===== src/rtl/gray_pkg.sv =====
// Shared gray-code helpers for both ends of a gray pointer crossing.
// Functions work on a wide vector; zero-extension does not change any result.
package gray_pkg;

  localparam int PTR_DEFAULT = 3;
  localparam int unsigned GRAY_MAX_W = 32;

  function automatic logic [GRAY_MAX_W-1:0] gray2bin(input logic [GRAY_MAX_W-1:0] g);
    logic [GRAY_MAX_W-1:0] b;
    b[GRAY_MAX_W-1] = g[GRAY_MAX_W-1];
    for (int unsigned i = GRAY_MAX_W - 1; i > 0; i--) begin
      b[i-1] = b[i] ^ g[i-1];
    end
    return b;
  endfunction

  function automatic logic [GRAY_MAX_W-1:0] bin2gray(input logic [GRAY_MAX_W-1:0] b);
    return b ^ (b >> 1);
  endfunction

  function automatic int unsigned popcount(input logic [GRAY_MAX_W-1:0] v);
    int unsigned n;
    n = 0;
    for (int unsigned i = 0; i < GRAY_MAX_W; i++) begin
      n += 32'(v[i]);
    end
    return n;
  endfunction

endpackage


===== src/rtl/gray_ptr_decoder_bit_sync2.sv =====
// Two-flop synchroniser for a multi-bit gray bus, synchronous active-high reset.
module bit_sync2 #(
  parameter int W = 4
) (
  input  logic         clk,
  input  logic         rst,
  input  logic [W-1:0] d,
  output logic [W-1:0] q
);

  logic [W-1:0] sync1;

  always_ff @(posedge clk) begin
    if (rst) begin
      sync1 <= '0;
      q     <= '0;
    end else begin
      sync1 <= d;
      q     <= sync1;
    end
  end

endmodule


===== src/rtl/gray_ptr_decoder.sv =====
// Receive side of a gray pointer crossing: resynchronise, decode to binary,
// report per-cycle advance and flag/count multi-bit gray transitions.
module gray_ptr_decoder
  import gray_pkg::*;
#(
  parameter int PTR   = PTR_DEFAULT,
  parameter int ERR_W = 8
) (
  input  logic             CLK_50M,
  input  logic             RST,
  input  logic [PTR:0]     gray_in,
  output logic [PTR:0]     bin_out,
  output logic             bin_valid,
  output logic [PTR:0]     delta,
  output logic             step_err,
  output logic [ERR_W-1:0] err_count
);

  localparam int W = PTR + 1;

  logic [PTR:0] sync2;
  logic [PTR:0] gray_prev;
  logic [PTR:0] bin_next;
  logic [1:0]   fill;
  logic         illegal;

  bit_sync2 #(.W(W)) u_sync (
    .clk (CLK_50M),
    .rst (RST),
    .d   (gray_in),
    .q   (sync2)
  );

  always_comb begin
    bin_next = W'(gray2bin(GRAY_MAX_W'(sync2)));
    illegal  = popcount(GRAY_MAX_W'(sync2 ^ gray_prev)) > 1;
  end

  always_ff @(posedge CLK_50M) begin
    if (RST) begin
      gray_prev <= '0;
      bin_out   <= '0;
      delta     <= '0;
      err_count <= '0;
      bin_valid <= 1'b0;
      step_err  <= 1'b0;
      fill      <= '0;
    end else begin
      gray_prev <= sync2;
      bin_out   <= bin_next;
      if (fill != 2'd3) fill <= fill + 2'd1;
      // valid rises on the same edge the fill counter reaches 3
      if (fill == 2'd2) bin_valid <= 1'b1;
      delta    <= bin_valid ? bin_next - bin_out : '0;
      step_err <= bin_valid & illegal;
      if (bin_valid && illegal && err_count != '1) err_count <= err_count + 1'b1;
    end
  end

endmodule


===== config.mk =====
export PLATFORM = asap7
export DESIGN_NAME = gray_ptr_decoder
export DESIGN_NICKNAME = d
export VERILOG_FILES = /design/src/rtl/gray_pkg.sv /design/src/rtl/gray_ptr_decoder_bit_sync2.sv /design/src/rtl/gray_ptr_decoder.sv
export SDC_FILE = /design/constraint.sdc
export NUM_CORES = 1
export LEC_CHECK = 0
export ABC_AREA = 0
export BUFFER_PORTS_ARGS = -buffer_cell BUFx2_ASAP7_75t_R
export CAP_MARGIN = 20
export CORE_MARGIN = 1.2
export CORE_UTILIZATION = 35
export CORNER = TC
export DETAILED_ROUTE_END_ITERATION = 8
export PLACE_DENSITY_LB_ADDON = 0.08
export RECOVER_POWER = 50
export SYNTH_ARGS = -nofsm -noshare
export SYNTH_HDL_FRONTEND = slang
export SYNTH_SLANG_ARGS = --single-unit

===== constraint.sdc =====
# times in ps, capacitances in fF
create_clock -name CLK_50M -period 467 [get_ports CLK_50M]
set_input_delay 46.7 -clock CLK_50M [delete_from_list [all_inputs] [get_ports CLK_50M]]
set_output_delay 46.7 -clock CLK_50M [all_outputs]
set_load 0.5 [all_outputs]

==> results.yml, run 1 <==
status:
  status: "finished, final reports clean"
power_and_ir_drop:
  total_power_uw: 168
  power_density_nw_per_um2: 7220
  leakagePower_nw: 19.6
  irDropWorstVdd_mv: 1.77
sta:
  period_share_pct: 74.3
  setup_viol: 0
  finClkSkew_ps: 3.98
  rsz0062_at_grt: "false"
  worst_pin_slew_ps: 105
  maxSlewViolCount: 0
  fin_tns_setup_ps: 0
  layout_setup_ws_ps: 120
  hold_violations: 0
  period_needed_ps: 347
  worst_slew_margin_rel_pct: 67.3
  max_freq_mhz: 2880
synth:
  synth_top_area_share_pct: 46.5
  ys_ff_latch: 31
  yosys_warnings: 1
  avgSynthCellArea_um2: 0.140
  syn-instance-count: 139
  yosys.cell_types.count: 27
  yosysTopAreaCell: "DFFHQNx1"
  yosysSeqAreaShare_pct: 46.5
  syn-cell-area_um2: 19.5
  syn_nets: 146
  synthTopCellsByArea: "DFFHQNx1, NOR2x1, XNOR2x2, INVx1, AND2x2"
clock_network:
  numClockSinks: 31
  clockBufferDepth: 2
  htreeDepth: 2
  cts-resized-gates: 0
  clk_pin_slew_ps: 30
  holdBufCountCts: 0
  cts_tree: "built"
  cts_root_buf: "BUFx2"
  clock_latency_ps: 50
  cts_buffers: 5
  postCtsSetupBuffers: 0
floorplan:
  die_h_um: 9.85
  die_x_um: 9.85
  initial_core_util_pct: 36.1
  io_pins: 24
  die_area_um2: 97.1
  row_count: 27
  core_um2: 53.9
final_layout:
  drive_gt1_share_pct: 38.4
  syn2layout_area_growth_pct: 19.4
  antennaDiodeCount: 0
  post-route-util_pct: 43.1
  n_fill_cell: 277
  nets: 170
global_routing:
  grt_pass1_vias: 1109
  grt_util_all_layers_pct: 3.95
  grt_remaining_overflow: 0
  grt_max_degree: 20
  grt_pass1_wl_um: 494
job:
  drv_cap: 0
routing:
  first_pass_iters: 2
  wirelength_um: 283
  viasPerCell: 5.21
  vias: 1135
  antenna_left: 0
  drt_iter0_drc: 13
  avgRoutedWirePerCell_um: 1.30
  drc_errors: 0
placed_design:
  globalplace.congestion: 0.517
  place_ws_ps: 121
  hpwl_um: 222
  port_buffers: 23
critical_path:
  cp_max_fo: 5
  cp-end-kind: "flip-flop"
  crit_type: "reg2reg"
  crit_arrival_ps: 386
  start_kind: "flip-flop"
  worstPathRequired_ps: 506
min_path:
  hp-class: "in2reg"
-- stage by stage --
stage / cells / hold WS (ps) / cell area (um^2)
2_1_floorplan: 139 / 48.9 / 19.4
3_3_place_gp: 210 / 49.1 / 22.2
3_5_place_dp: 210 / 49.1 / 22.2
4_1_cts: 218 / 8.22 / 23.2
5_1_grt: 218 / 5.11 / 23.2
6_report: 218 / 10.3 / 23.2
-- critical path: stages, from the launching register on --
cell and delay, ps:
DFFHQNx1 72, XNOR2x2 51, XNOR2x2 40, XNOR2x2 43, AND2x2 25, FAx1 25, XOR2x2 32, XNOR2x2 28
AND2x2 19
-- metal layers --
layer | up-vias | wire length [um] | track usage, %
M7 | - | 0 | 0
M6 | 0 | 0 | 0
M5 | 0 | 12 | 1.51
M4 | 15 | 21 | 2.36
M3 | 47 | 130 | 7.35
M2 | 589 | 119 | 8.19
M1 | 484 | - | -
-- cell usage after synthesis --
| master | instances |
|---|---|
| OA21x2 | 3 |
| INVx1 | 20 |
| OR4x1 | 1 |
| AOI21x1 | 3 |
| XOR2x2 | 4 |
| NOR3x1 | 1 |
| AOI221x1 | 1 |
| AND4x1 | 2 |
| NAND2x1 | 5 |
| OA211x2 | 1 |
| AOI211x1 | 1 |
| OA31x2 | 1 |
| INVx2 | 1 |
| AND5x1 | 1 |
| AND2x2 | 9 |
| DFFHQNx1 | 31 |
| NAND3x1 | 1 |
| OR5x2 | 1 |
| BUFx3 | 1 |
| AO21x1 | 9 |
| XNOR2x2 | 9 |
| MAJx2 | 2 |
| AND4x2 | 1 |
| NOR2x1 | 17 |
| BUFx2 | 5 |
| FAx1 | 1 |
| AND3x1 | 7 |
-- area by class of cell --
| class | instances | area [um^2] | share of cell area [%] |
|---|---|---|---|
| clock buffer | 8 | 0.977 | 4.21 |
| inverter | 21 | 0.933 | 4.02 |
| multi-input combinational | 81 | 9.03 | 38.9 |
| sequential | 31 | 9.04 | 38.9 |
| tap | 54 | 1.57 | 6.78 |
| timing repair buffer | 23 | 1.68 | 7.22 |
-- report_power, final --
group          switching (mW)  internal (mW)  total (mW)  leakage, nW
Sequential            0.00257         0.0813      0.0838         6.90
Combinational         0.00902         0.0103      0.0193         11.5
Clock                  0.0269         0.0376      0.0646         1.26
-- placed cells by master, fill, tap and decap left out, types with 2 or more instances in the layout --
cell type   n
INVx1      20
MAJx2       2
BUFx2      28
XOR2x2      4
NOR2x1     17
AND2x2      9
XNOR2x2     9
AO21x1      9
AND4x1      2
AOI21x1     3
BUFx10      3
AND3x1      7
NAND2x1     5
OA21x2      3
DFFHQNx1   31
-- final timing paths --
| path | start | end | slack [ps] | cells after the start |
|---|---|---|---|---|
| setup / recovery | u_sync.q[2]$_SDFF_PP0_ | delta[2]$_SDFF_PP0_ | 120 | 8 |
| hold / removal | gray_in[1] | u_sync.sync1[1]$_SDFF_PP0_ | 10 | 2 |
| hold reg to reg | u_sync.sync1[0]$_SDFF_PP0_ | u_sync.q[0]$_SDFF_PP0_ | 49 | 1 |
| setup reg to reg | u_sync.q[2]$_SDFF_PP0_ | delta[2]$_SDFF_PP0_ | 120 | 8 |
-- cells by family (layout without fill, tap and decap cells) --
logic type | Yosys count | after routing | synth area share [%]
and+or+nand+nor | 46 | 46 | 22.2
adders and majority gates | 3 | 3 | 2.40
DFF | 31 | 31 | 46.5
AOI/OAI and AO/OA | 19 | 19 | 11.1
buffers and inverters | 27 | 52 | 7.12
xor gates and xnor gates | 13 | 13 | 10.7
-- registers in the layout, indices dropped and copies added, names as in the netlist --
signal,flops
err_count,8
bin_out,4
delta,4
u_sync.q,4
u_sync.sync1,4
gray_prev,3
fill,2
bin_valid,1
step_err,1
Power figures use the tool's default switching activity.
==> run 2, diff against run 1 <==
Clock period 467 ps to 286 ps, I/O delays scaled along.
==> results.yml, run 2 (same netlist as run 1, synthesis figures left out) <==
routing:
  avgRoutedWirePerCell_um: 1.28
  wl_m2_um: 132
  antenna_left: 0
  m4_length_um: 20
  vias: 1195
  wirelength_um: 298
  first_pass_iters: 2
  drt_iter0_drc: 13
  drc_errors: 0
  viasPerCell: 5.15
  routed-wl-m3_um: 135
sta:
  rsz0062_at_grt: "true"
  worst_slew_margin_rel_pct: 75.7
  setup_viol: 1
  period_needed_ps: 301
  hold_violations: 0
  max_freq_mhz: 3320
  fin_tns_setup_ps: -15.5
  period_share_pct: 105
  finClkSkew_ps: 3.69
  worst_pin_slew_ps: 77.7
  layout_setup_ws_ps: -15.5
  maxSlewViolCount: 0
clock_network:
  cts_root_buf: "BUFx2"
  clockBufferDepth: 2
  cts-resized-gates: 0
  cts_buffers: 5
  clk_pin_slew_ps: 29
  htreeDepth: 2
  postCtsSetupBuffers: 0
  cts_tree: "built"
  numClockSinks: 31
  clock_latency_ps: 50
power_and_ir_drop:
  total_power_uw: 256
  leakagePower_nw: 21.1
  irDropWorstVdd_mv: 1.97
  power_density_nw_per_um2: 10600
global_routing:
  grt_max_degree: 19
  grt_remaining_overflow: 0
  grt_pass1_wl_um: 511
  grt_util_all_layers_pct: 4.17
  grt_pass1_vias: 1162
final_layout:
  final_common_cell: "BUFx2"
  drive_gt1_share_pct: 43.3
  syn2layout_area_growth_pct: 24.6
  top_register: "err_count"
  antennaDiodeCount: 0
  final_design_area_no_fill_um2: 24.2
  largest_reg_flops: 8
  final_cells: 232
  mostFrequentLayoutCells: "BUFx2, DFFHQNx1, INVx1"
  nets: 184
critical_path:
  cp-end-kind: "flip-flop"
  crit_buf_inv: 0
  cp_max_fo: 2
  cp_top_family: "XOR/XNOR gates"
  start_kind: "flip-flop"
  slowest_delay_ps: 60
  crit_type: "reg2reg"
  crit_arrival_ps: 341
  worstPathRequired_ps: 325
  slowest_stage: "DFFHQNx1"
  crit_path_frequent_cell: "XNOR2x2"
  cp_cell_sequence: "XNOR2x2, XNOR2x2, XNOR2x2, AND2x4, FAx1, XOR2x2, XNOR2x2, AND2x2"
placed_design:
  dp_cells: 220
  hpwl_um: 231
  globalplace.congestion: 0.522
  placed_area_um2: 23.2
  port_buffers: 23
floorplan:
  core_um2: 53.9
  die_x_um: 9.85
  die_h_um: 9.85
  die_area_um2: 97.1
  initial_core_util_pct: 36.1
  io_pins: 24
  row_count: 27
min_path:
  hp-class: "in2reg"
status:
  violations: "negative setup slack"
  status: "complete, but fails checks"
job:
  drv_cap: 0
## run 2: area by class of cell
cell class,count,area (um^2)
fillers,270,29.7
multi-input cells,81,9.08
flip-flops and latches,31,9.04
repair buffers,37,2.89
well taps,54,1.57
inverters,21,0.933
clock buffers,8,0.714
## run 2: repair_timing
| item | in CTS | in global routing |
|---|---|---|
| endpoints found under the hold margin | 4 | 0 |
| pin swaps | 0 | 1 |
| hold buffers | 4 | 0 |
| setup endpoints to repair | 1 | 1 |
## run 2: through the flow
stage | util [%] | hold WS [ps] | worst slack, ps
after floorplan | - | 34.6 | -46.0
after global placement | 43.1 | 49.0 | -13.0
after detailed placement | 43.1 | 49.3 | -15.6
after CTS | 45.0 | 7.57 | -17.2
after global routing | 44.9 | 4.43 | -24.2
final | 44.9 | 9.53 | -15.5
## run 2: path summary, 6_finish.rpt
| path | from | end | slack [ps] | cells past startpoint |
|---|---|---|---|---|
| max | u_sync.q[2]$_SDFF_PP0_ | delta[2]$_SDFF_PP0_ | -15 | 8 |
| min | gray_in[0] | u_sync.sync1[0]$_SDFF_PP0_ | 10 | 3 |
| max reg2reg | u_sync.q[2]$_SDFF_PP0_ | delta[2]$_SDFF_PP0_ | -15 | 8 |
| min reg2reg | u_sync.sync1[1]$_SDFF_PP0_ | u_sync.q[1]$_SDFF_PP0_ | 49 | 1 |
## run 2: worst register-to-register path, stage delays in order (launching register included)
cell and delay [ps]:
DFFHQNx1 60, XNOR2x2 41, XNOR2x2 31, XNOR2x2 38
AND2x4 21, FAx1 22, XOR2x2 32, XNOR2x2 28
AND2x2 19
## run 2: layer usage
layer	vias up	GRT usage, %	share of wire [%]
M7	-	0	0
M6	0	0	0
M5	0	1.68	3.4
M4	16	2.28	6.7
M3	50	7.82	45
M2	617	8.66	44
M1	512	-	-
## run 2: power breakdown
| group | leakage [nW] | internal (mW) | total (mW) | switching, mW |
|---|---|---|---|---|
| Combinational | 13.4 | 0.0211 | 0.0380 | 0.0169 |
| Clock | 0.784 | 0.0391 | 0.0818 | 0.0426 |
| Sequential | 6.90 | 0.133 | 0.136 | 0.00327 |
| Total | 21.1 | 0.193 | 0.256 | 0.0628 |
==> run 3, diff against run 2 <==
Settings changed: BUFFER_PORTS_ARGS -buffer_cell BUFx2_ASAP7_75t_R to -buffer_cell BUFx4_ASAP7_75t_R.
==> results.yml, run 3 (same netlist as run 1, synthesis figures left out) <==
status:
  status: "complete, but fails checks"
  violations: "negative setup slack"
final_layout:
  final_design_area_no_fill_um2: 24.7
  n_fill_cell: 284
  largest_reg_flops: 8
  mostFrequentLayoutCells: "DFFHQNx1, BUFx4, INVx1"
  top_register: "err_count"
  antennaDiodeCount: 0
  final-seq-area_um2: 9.04
  multi_input_area_um2: 9.08
  syn2layout_area_growth_pct: 26.9
  nets: 182
  final_common_cell: "DFFHQNx1"
  drive_gt1_share_pct: 42.6
power_and_ir_drop:
  p_seq_share_pct: 54.3
  p_sw_share_pct: 24.7
  leakagePower_nw: 22.7
  power.switching_uw: 61.9
  p_comb_share_pct: 15.5
  pwr-share-clk_pct: 30.2
  irDropWorstVdd_mv: 1.65
  p_int_uw: 189
  power_density_nw_per_um2: 10200
clock_network:
  htreeDepth: 2
  clockBufferDepth: 2
  clk_pin_slew_ps: 29
  cts-resized-gates: 0
  postCtsSetupBuffers: 0
  clock_latency_ps: 50
  cts_root_buf: "BUFx2"
  cts_buffers: 5
  cts_tree: "built"
  numClockSinks: 31
floorplan:
  initial_core_util_pct: 36.1
  die_h_um: 9.85
  row_count: 27
  core_um2: 53.9
  die_area_um2: 97.1
  die_x_um: 9.85
  io_pins: 24
sta:
  maxSlewViolCount: 0
  max_freq_mhz: 3310
  layout_setup_ws_ps: -15.9
  fin_tns_setup_ps: -15.9
  worst_slew_margin_rel_pct: 75.2
  finClkSkew_ps: 4.07
  hold_violations: 0
  rsz0062_at_grt: "true"
  period_share_pct: 106
  worst_pin_slew_ps: 79.2
  period_needed_ps: 302
  setup_viol: 1
  whs_ps: 10.6
routing:
  drc_errors: 0
  vias: 1175
  wl_m2_um: 126
  viasPerCell: 5.11
  drt_iter0_drc: 15
  first_pass_iters: 2
  routed-wl-m3_um: 131
  avgRoutedWirePerCell_um: 1.24
  m4_length_um: 13
  wirelength_um: 286
  antenna_left: 0
critical_path:
  rr_worst_depth: 8
  r2r_slack_ps: -16
  cp-end-kind: "flip-flop"
  rr_startpoint: "u_sync.q[2]$_SDFF_PP0_"
  crit_arrival_ps: 340
  worstPathRequired_ps: 324
  crit_type: "reg2reg"
  start_kind: "flip-flop"
  cp_max_fo: 2
  r2r_end: "delta[2]$_SDFF_PP0_"
global_routing:
  grt_remaining_overflow: 0
  grt_util_all_layers_pct: 4.06
  grt_pass1_wl_um: 497
  grt_pass1_vias: 1173
  grt_max_degree: 20
placed_design:
  globalplace.congestion: 0.500
  port_buffers: 23
  hpwl_um: 230
  place_ws_ps: -14.0
  placed_area_um2: 23.7
min_path:
  hp-class: "in2reg"
  hp-start: "RST"
  holdPathStages: 2
  holdPathEnd: "fill[1]$_SDFFE_PP0P_"
job:
  drv_cap: 0
## run 3: changes by cell type in the layout (fill, tap and decap cells not counted), sizes merged
cell / before / now
BUF: 45 / 43
## run 3: worst max-delay path by stage
stage                          end                    from  slack, ps
2_1_floorplan  delta[2]$_SDFF_PP0_  u_sync.q[2]$_SDFF_PP0_        -46
3_3_place_gp   delta[2]$_SDFF_PP0_  u_sync.q[3]$_SDFF_PP0_        -13
3_5_place_dp   delta[2]$_SDFF_PP0_  u_sync.q[3]$_SDFF_PP0_        -14
4_1_cts        delta[2]$_SDFF_PP0_  u_sync.q[2]$_SDFF_PP0_        -17
5_1_grt        delta[2]$_SDFF_PP0_  u_sync.q[2]$_SDFF_PP0_        -25
6_report       delta[2]$_SDFF_PP0_  u_sync.q[2]$_SDFF_PP0_        -16
## run 3: per-layer routing
metal  track usage [%]  share of wire [%]  vias up
M2                8.37                 44      608
M6                   0                  0        0
M7                   0                  0        -
M3                7.48                 46       43
M1                   -                  -      508
M4                1.66                4.5       16
M5                2.49                4.9        0
## run 3: through the flow
stage          util (%)  std cells  power (mW)
3_3_place_gp       44.0        218       0.180
3_5_place_dp       44.0        218       0.180
6_report           45.8        230       0.251
2_1_floorplan         -        139       0.170
5_1_grt            45.8        230       0.259
4_1_cts            45.8        230       0.254
## run 3: power groups by stage
stage | clock, mW | sequential (mW) | combinational, mW
global placement | 0 | 0.142 | 0.0384
CTS | 0.0782 | 0.136 | 0.0394
detailed placement | 0 | 0.142 | 0.0384
global route | 0.0817 | 0.137 | 0.0409
floorplan | 0 | 0.141 | 0.0286
finish | 0.0757 | 0.136 | 0.0388
## run 3: area by class of cell
cell class	count	area share, %
Multi-Input combinational cell	81	36.8
Tap cell	54	6.38
Timing Repair Buffer	35	13.7
Clock buffer	8	2.72
Sequential cell	31	36.6
Inverter	21	3.78
## run 3: what timing repair did
item	4_1_cts	5_1_grt
endpoints found under the setup margin	1	1
hold endpoints to repair	4	0
hold buffers	4	0
pin swaps	1	0
## run 3: worst max-delay path, cell delays in order, from the launching register on
cell	delay, ps
DFFHQNx1	60
XNOR2x2	40
XNOR2x2	31
XNOR2x2	37
AND2x4	20
FAx1	22
XOR2x2	32
XNOR2x2	28
AND2x2	19
